## src/rtl/fp_pkg.sv

```systemverilog
// Shared IEEE-754 single-precision field widths, integer limits and operand classification.
package fp_pkg;

  localparam int EXP_W  = 8;
  localparam int FRAC_W = 23;
  localparam int BIAS   = 127;
  localparam logic [EXP_W-1:0] EXP_MAX = 8'hFF;

  localparam logic [31:0] INT_MAX  = 32'h7FFFFFFF;
  localparam logic [31:0] INT_MIN  = 32'h80000000;
  localparam logic [31:0] UINT_MAX = 32'hFFFFFFFF;

  typedef struct packed {
    logic nan;
    logic inf;
    logic zero;
  } fp_class_t;

  // zero covers both true zero and subnormals (exponent field all zero)
  function automatic fp_class_t fp_classify(input logic [EXP_W-1:0] exp_f,
                                            input logic [FRAC_W-1:0] frac_f);
    fp_class_t c;
    c.nan  = (exp_f == EXP_MAX) && (frac_f != '0);
    c.inf  = (exp_f == EXP_MAX) && (frac_f == '0);
    c.zero = (exp_f == '0);
    return c;
  endfunction

endpackage

```

## src/rtl/fp_cvt_align.sv

```systemverilog
// Aligns the 24-bit significand to an integer magnitude for unbiased exponent e,
// reporting the bits shifted out (sticky) and magnitudes that do not fit 32 bits.
module fp_cvt_align (
  input  logic [23:0]       mant,
  input  logic signed [8:0] e,
  output logic [31:0]       mag,
  output logic              sticky,
  output logic              ovf
);

  logic [4:0]  rsh;
  logic [5:0]  lsh;
  logic [55:0] wide;

  always_comb begin
    mag    = '0;
    sticky = 1'b0;
    ovf    = 1'b0;
    rsh    = '0;
    lsh    = '0;
    wide   = '0;
    if (e < 9'sd0) begin
      sticky = |mant;
    end else if (e <= 9'sd23) begin
      rsh    = 5'(9'sd23 - e);
      mag    = 32'(mant >> rsh);
      sticky = |(mant & ~(24'hFFFFFF << rsh));
    end else if (e > 9'sd55) begin
      ovf = 1'b1;
    end else begin
      // left shift into a wide intermediate so overflow is visible above bit 31
      lsh  = 6'(e - 9'sd23);
      wide = {32'd0, mant} << lsh;
      mag  = wide[31:0];
      ovf  = |wide[55:32];
    end
  end

endmodule

```

## src/rtl/fp_to_int_cvt.sv

```systemverilog
// Two-stage FP32 -> int32/uint32 converter (round toward zero) with NV/NX flags
// and a valid/ready handshake on both sides.
module fp_to_int_cvt
  import fp_pkg::*;
#(
  parameter bit FTZ = 1'b1
) (
  input  logic        clk,
  input  logic        rst,
  input  logic        in_valid,
  output logic        in_ready,
  input  logic [31:0] in_fp,
  input  logic        in_unsigned,
  output logic        out_valid,
  input  logic        out_ready,
  output logic [31:0] out_int,
  output logic        out_nv,
  output logic        out_nx
);

  function automatic logic [31:0] sat_val(input logic neg, input logic uns);
    if (uns) return neg ? 32'd0 : UINT_MAX;
    else     return neg ? INT_MIN : INT_MAX;
  endfunction

  function automatic logic [31:0] apply_sign(input logic neg, input logic [31:0] mag);
    return neg ? (~mag + 32'd1) : mag;
  endfunction

  logic vld_p1, vld_p2, adv_p1, adv_p2;

  assign adv_p2   = ~vld_p2 | out_ready;
  assign adv_p1   = ~vld_p1 | adv_p2;
  assign in_ready = adv_p1;

  // ---- stage 1: decode ----
  logic                    sign_p1, uns_p1;
  logic [23:0]             mant_p1;
  fp_class_t               cls_p1;
  logic signed [8:0]       e_p1;

  always_ff @(posedge clk) begin
    if (rst)         vld_p1 <= 1'b0;
    else if (adv_p1) vld_p1 <= in_valid;
  end

  always_ff @(posedge clk) begin
    if (adv_p1 && in_valid) begin
      sign_p1 <= in_fp[31];
      uns_p1  <= in_unsigned;
      mant_p1 <= {in_fp[30:23] != '0, in_fp[22:0]};
      cls_p1  <= fp_classify(in_fp[30:23], in_fp[22:0]);
      e_p1    <= $signed({1'b0, in_fp[30:23]}) - 9'sd127;
    end
  end

  // ---- stage 2: convert ----
  logic [31:0] mag, res;
  logic        sticky, ovf, nv, nx;

  fp_cvt_align u_align (
    .mant   (mant_p1),
    .e      (e_p1),
    .mag    (mag),
    .sticky (sticky),
    .ovf    (ovf)
  );

  always_comb begin
    res = '0;
    nv  = 1'b0;
    nx  = 1'b0;
    if (cls_p1.nan) begin
      res = uns_p1 ? UINT_MAX : INT_MAX;
      nv  = 1'b1;
    end else if (cls_p1.inf) begin
      res = sat_val(sign_p1, uns_p1);
      nv  = 1'b1;
    end else if (cls_p1.zero) begin
      nx = !FTZ && (mant_p1[22:0] != '0);
    end else if (e_p1 < 9'sd0) begin
      nx = 1'b1;
    end else if (uns_p1) begin
      if (sign_p1) begin
        nv = 1'b1;
      end else if (ovf) begin
        res = UINT_MAX;
        nv  = 1'b1;
      end else begin
        res = mag;
        nx  = sticky;
      end
    end else if (e_p1 >= 9'sd31) begin
      // -2^31 is the one representable value at this exponent
      if (sign_p1 && e_p1 == 9'sd31 && mant_p1[22:0] == '0) begin
        res = INT_MIN;
      end else begin
        res = sat_val(sign_p1, 1'b0);
        nv  = 1'b1;
      end
    end else begin
      res = apply_sign(sign_p1, mag);
      nx  = sticky;
    end
  end

  always_ff @(posedge clk) begin
    if (rst) begin
      vld_p2  <= 1'b0;
      out_int <= '0;
      out_nv  <= 1'b0;
      out_nx  <= 1'b0;
    end else if (adv_p2) begin
      vld_p2 <= vld_p1;
      if (vld_p1) begin
        out_int <= res;
        out_nv  <= nv;
        out_nx  <= nx;
      end
    end
  end

  assign out_valid = vld_p2;

endmodule

```

## config.mk

```make
export PLATFORM = asap7
export DESIGN_NAME = fp_to_int_cvt
export DESIGN_NICKNAME = d
export VERILOG_FILES = /design/src/rtl/fp_pkg.sv /design/src/rtl/fp_cvt_align.sv /design/src/rtl/fp_to_int_cvt.sv
export SDC_FILE = /design/constraint.sdc
export NUM_CORES = 1
export LEC_CHECK = 0
export BUFFER_PORTS_ARGS = -buffer_cell BUFx2_ASAP7_75t_R
export CORE_MARGIN = 3
export CORE_UTILIZATION = 63
export CORNER = TC
export CTS_BUF_LIST = BUFx2_ASAP7_75t_R
export CTS_CLUSTER_SIZE = 10
export DETAILED_ROUTE_END_ITERATION = 8
export PLACE_DENSITY = 0.89
export SYNTH_ARGS = -nofsm -noshare
export SYNTH_HDL_FRONTEND = slang
export SYNTH_SLANG_ARGS = --single-unit
```

## constraint.sdc

```tcl
# times in ps, capacitances in fF
create_clock -name clk -period 616 [get_ports clk]
set_input_delay 61.6 -clock clk [delete_from_list [all_inputs] [get_ports clk]]
set_output_delay 61.6 -clock clk [all_outputs]
set_load 10 [all_outputs]
```

==> results.cfg, run 1 <==
[setup_path]
path_class = flip-flop to flip-flop
cpLargestDelayFamily = compound AO/OA/AOI/OAI gates
cp-start-kind = flip-flop
crit_slowest_cell = DFFHQNx2
cp.depth = 14
critPathMaxStageDelay_ps = 81
critPathArrivalTime_ps = 655
r2r_slack_ps = 18
critPathBufInv = 4
ff2ff_path_depth = 14
critPathRequiredTime_ps = 673
cp_max_fo = 48
path_cells = BUFx6f > INVx2 > BUFx6f > AO211x2 > OA21x2 > OA222x2 > OA222x2 > AND3x1 > AND4x2 > BUFx3 > AO21x1 > XNOR2x2 > AO32x1 > AOI221x1
worst_setup_path_end_kind = flip-flop

[synth]
synth_flop_cell = DFFHQNx1
synth_nets = 1240
syn_inst = 1203
synth_cell_types = 49
synth_warnings = 1
synth_seq_cells = 74
netlist_area_um2 = 140
async_reset_ff_frac = 0
yosysSeqAreaShare = 0.154
syn_avg_cell_area_um2 = 0.116

[global_route]
gr-usage-all-layers = 0.105
grt.overflow.total = 0
grt_max_degree = 49
grt_pass1_vias = 10800
grt_pass1_wl_um = 5930

[clock_network]
ctsResizeCount = 0
hold_buffers = 0
cts_max_path_buffers = 2
cts_tree = done
cts_root_buffer = BUFx2
postCtsSetupRepairBufs = 0
h-tree-depth = 3
cts_buffers = 9
cts_sinks = 74
clkTransAtPathRegs_ps = 46
clock_latency_ps = 74

[placement]
place_ws_ps = 51.1
place.gp.congestion = 0.694
post-place-cells = 1307
dp_hpwl_um = 3120
io_buffers = 72
dpl-instance-area_um2 = 142

[detailed_routing]
avgViaCountPerCell = 9.83
wire_per_inst_um = 3.03
route.vias.total = 13000
drt-initial-drc-count = 485
routed_wl_um = 4010
first_pass_iters = 4
drc = 0
final_antenna_net_count = 0

[finish]
layout-drive-gt1-share = 0.391
syn2layout_area_growth_pct = 2.28
fin_nets = 1247
final_common_cell = AO21x1
fin_cells = 1323
final_cell_mix = AO21x1, OA21x2, BUFx2
fin_util = 0.661
final_area_um2 = 143
antenna_cells = 0

[timing]
final.setup.tns_ps = 0
holdWs_ps = 7.04
final-setup-viol-count = 0
rsz0062_at_grt = no
finalMaxSlewViolations = 0
maxSlewHeadroom = 0.390
clock_skew_ps = 7.91
tightest_slew_ps = 195
layout_setup_ws_ps = 17.7
period_share = 0.971
period_minus_slack_ps = 598
hold_viol_final = 0
fmax_mhz = 1670

[min_path]
min_path_cells = 2
hp-class = input pin to flip-flop

[pwr]
power_density_mw_per_mm2 = 5220
irDropWorstVdd_mv = 1.46
leakagePower_nw = 120
power.total_uw = 747

[flow_run]
drv_cap = 0

[floorplanning]
die_h_um = 20.9
die_w_um = 20.9
std_cell_rows = 54
initial_core_util = 0.646
io_pins = 73
die_area_um2 = 437
core_area_um2 = 217

[status]
outcome = finished, final reports clean
-- cell usage after synthesis, drive strengths merged (7+ instances only) --
| cell | n | share of area |
|---|---|---|
| OA31 | 9 | 0.014 |
| AO21 | 138 | 0.086 |
| AOI221 | 19 | 0.028 |
| OR4 | 16 | 0.012 |
| OA22 | 7 | 0.0073 |
| BUF | 102 | 0.065 |
| OAI21 | 26 | 0.022 |
| NOR2 | 34 | 0.022 |
| AND4 | 35 | 0.026 |
| OR2 | 49 | 0.031 |
| AND5 | 12 | 0.011 |
| AO211 | 11 | 0.018 |
| AO31 | 13 | 0.022 |
| AOI211 | 17 | 0.021 |
| AO32 | 12 | 0.010 |
| AND3 | 66 | 0.045 |
| AO22 | 16 | 0.015 |
| AO221 | 13 | 0.014 |
| OR3 | 58 | 0.036 |
| AND2 | 53 | 0.035 |
| OA21 | 97 | 0.071 |
| NAND2 | 69 | 0.044 |
| XNOR2 | 25 | 0.029 |
| OA222 | 8 | 0.010 |
| AOI21 | 42 | 0.035 |
| OA211 | 67 | 0.056 |
| DFFHQN | 74 | 0.15 |
| INV | 81 | 0.025 |
-- flip-flops by register name, indices dropped and copies added, names as in the netlist --
name,count
sign_p1,1
out_valid,1
e_p1,9
vld_p1,1
out_int,32
out_nv,1
uns_p1,1
mant_p1,24
cls_p1,3
out_nx,1
-- final cells by class --
| class | instances | area, um2 |
|---|---|---|
| Multi-Input combinational cell | 946 | 106 |
| Fill cell | 1138 | 73.4 |
| Sequential cell | 74 | 21.6 |
| Inverter | 81 | 3.56 |
| Timing Repair Buffer | 98 | 7.81 |
| Clock buffer | 10 | 0.729 |
| Tap cell | 108 | 3.15 |
| Clock inverter | 6 | 0.525 |
-- where the power goes --
group | leakage, nW | total (mW) | switching, mW | internal (mW)
sequential | 16.9 | 0.177 | 0.0199 | 0.157
combinational | 102 | 0.490 | 0.276 | 0.214
clock | 1.30 | 0.0799 | 0.0586 | 0.0213
total | 120 | 0.747 | 0.354 | 0.392
-- cells by family after synthesis --
kind of cell / count (synthesis) / synth area share
and+or+nand+nor: 406 / 0.275
DFF: 74 / 0.154
xor gates and xnor gates: 27 / 0.0313
AOI/OAI and AO/OA: 513 / 0.449
buffers and inverters: 183 / 0.0902
-- worst paths after layout --
kind	start	to
worst max-delay path	e_p1[1]$_DFFE_PP_	out_int[13]$_SDFFE_PP0P_
worst min-delay path	in_fp[0]	mant_p1[0]$_DFFE_PP_
worst max register to register	e_p1[1]$_DFFE_PP_	out_int[13]$_SDFFE_PP0P_
worst min register to register	cls_p1[0]$_DFFE_PP_	cls_p1[0]$_DFFE_PP_
-- layer usage --
metal / vias up / part of all wire / track usage / routed length, um
M4: 187 / 0.20 / 0.0549 / 812
M3: 1557 / 0.48 / 0.209 / 1910
M7: - / 0 / 0 / 0
M1: 4523 / - / - / -
M2: 6710 / 0.28 / 0.223 / 1140
M5: 23 / 0.030 / 0.0206 / 119
M6: 2 / 0.0072 / 0 / 29
Power figures use the tool's default switching activity.
==> run 2: changes to the inputs <==
--- a/config.mk
+++ b/config.mk
@@ -5,14 +5,15 @@
 export SDC_FILE = /design/constraint.sdc
 export NUM_CORES = 1
 export LEC_CHECK = 0
+export ABC_AREA = 1
 export BUFFER_PORTS_ARGS = -buffer_cell BUFx2_ASAP7_75t_R
 export CORE_MARGIN = 3
-export CORE_UTILIZATION = 63
+export CORE_UTILIZATION = 64
 export CORNER = TC
 export CTS_BUF_LIST = BUFx2_ASAP7_75t_R
 export CTS_CLUSTER_SIZE = 10
 export DETAILED_ROUTE_END_ITERATION = 8
-export PLACE_DENSITY = 0.89
+export PLACE_DENSITY = 0.9
 export SYNTH_ARGS = -nofsm -noshare
 export SYNTH_HDL_FRONTEND = slang
 export SYNTH_SLANG_ARGS = --single-unit
==> constraint.sdc (replaced) <==
# times in ps, capacitances in fF
create_clock -name clk -period 660 [get_ports clk]
set_input_delay 66 -clock clk [delete_from_list [all_inputs] [get_ports clk]]
set_output_delay 66 -clock clk [all_outputs]
set_load 10 [all_outputs]
==> run 2 against run 1 <==
Net effect:
- critical path depth increased by 4
- clock skew increased by 0.28 ps
- synthesized cell count increased by 29%
- area after synthesis increased by 16%
- non-clock buffer count unchanged
- critical path type unchanged
==> results.cfg, run 2 <==
[global_route]
gr-usage-all-layers = 0.0962
grt_pass1_wl_um = 6070
grt.overflow.total = 0
grt_max_degree = 52
grt_pass1_vias = 11700

[clock_network]
cts_root_buffer = BUFx2
clkTransAtPathRegs_ps = 48
cts_buffers = 9
cts_tree = done
h-tree-depth = 3
cts_max_path_buffers = 2
cts_sinks = 74
clock_latency_ps = 72
postCtsSetupRepairBufs = 0

[finish]
reg_top3 = out_int: 32 flops, mant_p1: 24 flops, e_p1: 9 flops
final_common_cell = AOI21x1
fin_nets = 1600
regMostFlops = out_int
final_area_um2 = 166
largest_register_ffs = 32
layout-drive-gt1-share = 0.184
nFillCells = 1223
antenna_cells = 0
final_cell_mix = AOI21x1, NOR2x1, NAND2x1
syn2layout_area_growth_pct = 2.43

[setup_path]
path_cells = NOR2x2 > XOR2x2 > BUFx3 > OAI21x1 > AOI21x1 > NOR2x1 > NAND2x1 > NOR2x1 > NAND2x1 > NOR2x1 > OAI21x1 > AOI21x1 > AOI21x1 > BUFx3 > INVx1 > AOI21x1 > OAI21x1 > AOI21x1
ff2ff_path_depth = 18
cp-start-kind = flip-flop
worst_setup_path_end_kind = flip-flop
cp_common_cell = AOI21x1
crit_slowest_cell = DFFHQNx1
critPathArrivalTime_ps = 698
cp_max_fo = 36
r2r_slack_ps = 17
path_class = flip-flop to flip-flop
r2r_end = out_int[21]$_SDFFE_PP0P_
crit_start = e_p1[1]$_DFFE_PP_
rr_startpoint = e_p1[1]$_DFFE_PP_
endpoint = out_int[21]$_SDFFE_PP0P_
critPathRequiredTime_ps = 715
critPathMaxStageDelay_ps = 108

[placement]
io_buffers = 72
dpl-instance-area_um2 = 165
place_ws_ps = 40.5
place.gp.congestion = 0.671
dp_hpwl_um = 3270

[synth]
synth_flop_cell = DFFHQNx1
yosysTopAreaCellShare = 0.164
synth_nets = 1583
synth_warnings = 1
syn_inst = 1546
synth_cell_types = 42
synthTopCellsByCount = AOI21x1, NOR2x1, NAND2x1
synth_largest_area_cell = AOI21x1
synth_seq_cells = 74
async_reset_ff_frac = 0
synth.area.top_cells = AOI21x1, DFFHQNx1, OAI21x1
syn_avg_cell_area_um2 = 0.105
yosysSeqAreaShare = 0.133
yosysMostFrequentCell = AOI21x1
netlist_area_um2 = 162

[floorplanning]
die_h_um = 21.9
die_area_um2 = 480
std_cell_rows = 58
die_w_um = 21.9
io_pins = 73
core_area_um2 = 249
initial_core_util = 0.651

[pwr]
irDropWorstVdd_mv = 2.01
power.switching_uw = 460
pwr-share-seq = 0.199
p_int_uw = 356
leakagePower_nw = 133
combPwrFrac = 0.710
clockPowerShare = 0.091
switching_share = 0.564
power_density_mw_per_mm2 = 4920

[flow_run]
drv_cap = 0

[timing]
hold_viol_final = 0
tightest_slew_ps = 262
holdWs_ps = 7.70
fmax_mhz = 1560
clock_skew_ps = 8.18
rsz0062_at_grt = no
period_share = 0.974
finalMaxSlewViolations = 0
final.setup.tns_ps = 0
period_minus_slack_ps = 643
layout_setup_ws_ps = 17.2
final-setup-viol-count = 0
maxSlewHeadroom = 0.181

[status]
outcome = finished, final reports clean

[detailed_routing]
dr_wl_m3_um = 2030
avgViaCountPerCell = 7.96
drc = 0
routed_wl_um = 3960
final_antenna_net_count = 0
m2_length_um = 1200
route.vias.total = 13400
wl_m4_um = 631
drt-initial-drc-count = 340
top_layer = M6
wire_per_inst_um = 2.35
first_pass_iters = 4

[min_path]
hp-class = input pin to flip-flop
-- run 2: cell count changes in the layout (fill, tap and decap cells not counted), sizes merged, moves of 20 or more --
cell / before / now
NOR2: 34 / 222
AOI21: 42 / 228
OAI21: 26 / 179
NAND2: 69 / 215
INV: 87 / 198
OA211: 67 / 0
AND3: 66 / 21
OR2: 49 / 6
OR3: 58 / 16
AO21: 138 / 104
AND4: 35 / 4
OA21: 97 / 69
XNOR2: 25 / 5
-- run 2: kinds of logic (layout without fill, tap and decap cells) --
kind of cell           after synthesis  after routing  synth area share
XOR/XNOR                            20             20            0.0199
AO/OA/AOI/OAI                      596            596             0.407
buffers and inverters              284            305             0.106
AND/OR/NAND/NOR                    572            572             0.333
flip-flops                          74             74             0.133
-- run 2: through the flow --
step           utilization  std cells  power, mW
6_report             0.667       1683      0.816
3_3_place_gp         0.662       1668      0.732
4_1_cts              0.667       1683      0.809
2_1_floorplan            -       1546      0.689
5_1_grt              0.667       1683      0.841
3_5_place_dp         0.662       1668      0.740
-- run 2: routing by layer --
layer / vias to the layer above / GRT usage
M5: 2 / 0.0147
M3: 1098 / 0.206
M6: 0 / 0
M4: 127 / 0.0306
M7: - / 0
M1: 5110 / -
M2: 7065 / 0.210
-- run 2: worst min path at each step --
stage                      startpoint                     to  slack, ps  cells after the start
detailed placement  e_p1[7]$_DFFE_PP_      e_p1[7]$_DFFE_PP_         54                      1
global placement    e_p1[7]$_DFFE_PP_      e_p1[7]$_DFFE_PP_         54                      1
finish                      in_fp[17]  mant_p1[17]$_DFFE_PP_          8                      2
global route              in_unsigned       uns_p1$_DFFE_PP_          3                      2
CTS                         in_fp[21]  mant_p1[21]$_DFFE_PP_          5                      2
floorplan           e_p1[7]$_DFFE_PP_      e_p1[7]$_DFFE_PP_         53                      1
-- run 2: area by class of cell --
class	instances	area, um2	area share
inverter	192	8.69	0.0524
sequential	74	21.6	0.130
tap	116	3.38	0.0204
multi-input combinational	1188	123	0.743
clock buffer	9	0.656	0.00396
clock inverter	6	0.525	0.00316
timing repair buffer	98	7.76	0.0468
-- run 2: what timing repair did --
| item | 4_1_cts | 5_1_grt |
|---|---|---|
| gates resized for setup | 0 | 1 |
| setup endpoints to repair | 0 | 2 |
| hold buffers | 0 | 0 |
-- run 2: power groups by stage --
stage | logic, mW | clock network, mW | registers (mW)
2_1_floorplan | 0.528 | 0 | 0.161
3_3_place_gp | 0.564 | 0 | 0.168
3_5_place_dp | 0.572 | 0 | 0.168
4_1_cts | 0.573 | 0.0747 | 0.162
5_1_grt | 0.599 | 0.0788 | 0.163
6_report | 0.580 | 0.0741 | 0.162
-- run 2: worst max-delay path, delay by kind of cell, from the launching register on --
family                    cells  cell delay [ps]
AOI/OAI and AO/OA             8              173
buffers and inverters         3              153
xor gates and xnor gates      1               45
and+or+nand+nor               6              110
DFF                           1              108
==> run 3: changes to the inputs <==
--- a/config.mk
+++ b/config.mk
@@ -8,12 +8,12 @@
 export ABC_AREA = 1
 export BUFFER_PORTS_ARGS = -buffer_cell BUFx2_ASAP7_75t_R
 export CORE_MARGIN = 3
-export CORE_UTILIZATION = 64
+export CORE_UTILIZATION = 57
 export CORNER = TC
 export CTS_BUF_LIST = BUFx2_ASAP7_75t_R
 export CTS_CLUSTER_SIZE = 10
 export DETAILED_ROUTE_END_ITERATION = 8
-export PLACE_DENSITY = 0.9
+export PLACE_DENSITY = 0.85
 export SYNTH_ARGS = -nofsm -noshare
 export SYNTH_HDL_FRONTEND = slang
 export SYNTH_SLANG_ARGS = --single-unit
==> constraint.sdc (replaced) <==
# times in ps, capacitances in fF
create_clock -name clk -period 530 [get_ports clk]
set_input_delay 53 -clock clk [delete_from_list [all_inputs] [get_ports clk]]
set_output_delay 53 -clock clk [all_outputs]
set_load 10 [all_outputs]
==> run 3 against run 2 <==
Net effect:
- clock power grew 26%
- count of clock-buffer cells in the layout is the same
- setup slack got worse by 16 ps
- register-to-register slack worse by 16 ps
- combinational power up 41%
- die area increased by 8.9%
- largest power group unchanged
- critical endpoint is now out_int[31]$_SDFFE_PP0P_
- utilization shrank 0.54 points
==> results.cfg, run 3 (same netlist as run 2, synthesis figures left out) <==
[placement]
place_ws_ps = 8.21
place.gp.congestion = 0.665
io_buffers = 72
dp_hpwl_um = 3460

[pwr]
power.total_mw = 1.11
power_density_mw_per_mm2 = 6080
irDropWorstVdd_mv = 2.00
leakagePower_nw = 158

[setup_path]
r2r_slack_ps = 2
cp-start-kind = flip-flop
crit_start = e_p1[0]$_DFFE_PP_
critPathArrivalTime_ps = 583
path_class = flip-flop to flip-flop
worst_setup_path_end_kind = flip-flop
cp_max_fo = 26
critPathRequiredTime_ps = 585
rr_startpoint = e_p1[0]$_DFFE_PP_

[timing]
holdWs_ps = 8.23
hold_viol_final = 0
tightest_slew_ps = 253
maxSlewHeadroom = 0.210
layout_setup_ws_ps = 1.69
final-setup-viol-count = 0
rsz0062_at_grt = yes
period_share = 0.997
period_minus_slack_ps = 528
fmax_mhz = 1890
clock_skew_ps = 8.08
finalMaxSlewViolations = 0

[detailed_routing]
drt-initial-drc-count = 298
final_antenna_net_count = 0
route.vias.total = 14300
first_pass_iters = 4
routed_wl_um = 4370
drc = 0
avgViaCountPerCell = 7.74
wire_per_inst_um = 2.36

[finish]
fin_nets = 1759
largest_register_ffs = 32
syn2layout_area_growth_pct = 13.0
layout-drive-gt1-share = 0.277
regMostFlops = out_int
reg_top3 = out_int: 32 flops, mant_p1: 24 flops, e_p1: 9 flops
final_cell_mix = AOI21x1, NOR2x1, NAND2x1
antenna_cells = 0
final_common_cell = AOI21x1

[clock_network]
cts_sinks = 74
h-tree-depth = 3
cts_max_path_buffers = 2
cts_tree = done
cts_buffers = 9
clkTransAtPathRegs_ps = 45
clock_latency_ps = 74
cts_root_buffer = BUFx2

[global_route]
gr-usage-all-layers = 0.0924
grt.overflow.total = 0
grt_pass1_wl_um = 6390
grt_pass1_vias = 12500
grt_max_degree = 53

[status]
outcome = finished, final reports clean

[min_path]
hp-class = input pin to flip-flop
hp-start = out_ready

[floorplanning]
std_cell_rows = 61
io_pins = 73
die_w_um = 22.9
die_area_um2 = 522
core_area_um2 = 277
die_h_um = 22.9
initial_core_util = 0.585

[flow_run]
drv_cap = 0
## run 3: where the power goes
part / switching [mW] / leakage [nW] / internal [mW] / total, mW
Clock: 0.0706 / 1.23 / 0.0229 / 0.0935
Combinational: 0.514 / 140 / 0.305 / 0.819
Sequential: 0.0190 / 16.9 / 0.181 / 0.200
## run 3: worst max-delay path: stages, from the launching register on
cell and delay (ps):
DFFHQNx2 76, BUFx6f 30, BUFx12f 25, NOR2x1 21, BUFx3 28, NOR2x1 21
NAND2x1 25, AOI21x1 22, OAI21x1 19, NAND2x1 16, AOI21x1 21, INVx1 15
NAND2x1 16, NOR3x1 15, AOI21x1 16, NOR2x1 17, AOI21x1 15, BUFx6f 23
BUFx6f 19, OAI21x1 11, NAND3x1 19, NAND2x1 14, AOI21x1 14
## run 3: repair_timing
action,in CTS,in global routing
resized for setup,2,54
setup buffers,0,57
hold endpoints to repair,26,1
setup endpoints to repair,7,32
hold buffers,26,1
cloned,0,5
pin swaps,1,39
## run 3: area by class of cell
| class | count | area, um2 |
|---|---|---|
| Sequential cell | 74 | 21.6 |
| Tap cell | 122 | 3.56 |
| Multi-Input combinational cell | 1188 | 125 |
| Clock inverter | 6 | 0.525 |
| Clock buffer | 9 | 0.656 |
| Fill cell | 1301 | 93.6 |
| Timing Repair Buffer | 257 | 23.2 |
| Inverter | 192 | 8.88 |
## run 3: metrics by stage
stage | TNS, ps | util | cells | instance area [um2]
2_1_floorplan | 0 | - | 1546 | 162
3_3_place_gp | 0 | 0.621 | 1744 | 172
3_5_place_dp | 0 | 0.621 | 1744 | 172
4_1_cts | -2.96 | 0.632 | 1785 | 175
5_1_grt | -132 | 0.662 | 1848 | 183
6_report | 0 | 0.662 | 1848 | 183
## run 3: worst paths after layout
| kind | end | depth (start not counted) |
|---|---|---|
| worst min register to register | e_p1[7]$_DFFE_PP_ | 1 |
| worst max-delay path | out_int[31]$_SDFFE_PP0P_ | 22 |
| worst max register to register | out_int[31]$_SDFFE_PP0P_ | 22 |
| worst min-delay path | out_valid$_SDFFE_PP0P_ | 3 |
## run 3: layer usage
| metal | global-route usage | wire length (um) | part of all wire |
|---|---|---|---|
| M2 | 0.195 | 1350 | 0.31 |
| M3 | 0.200 | 2270 | 0.52 |
| M4 | 0.0268 | 588 | 0.13 |
| M5 | 0.0208 | 156 | 0.036 |
| M6 | 0 | 1 | 0.00023 |
| M7 | 0 | 0 | 0 |
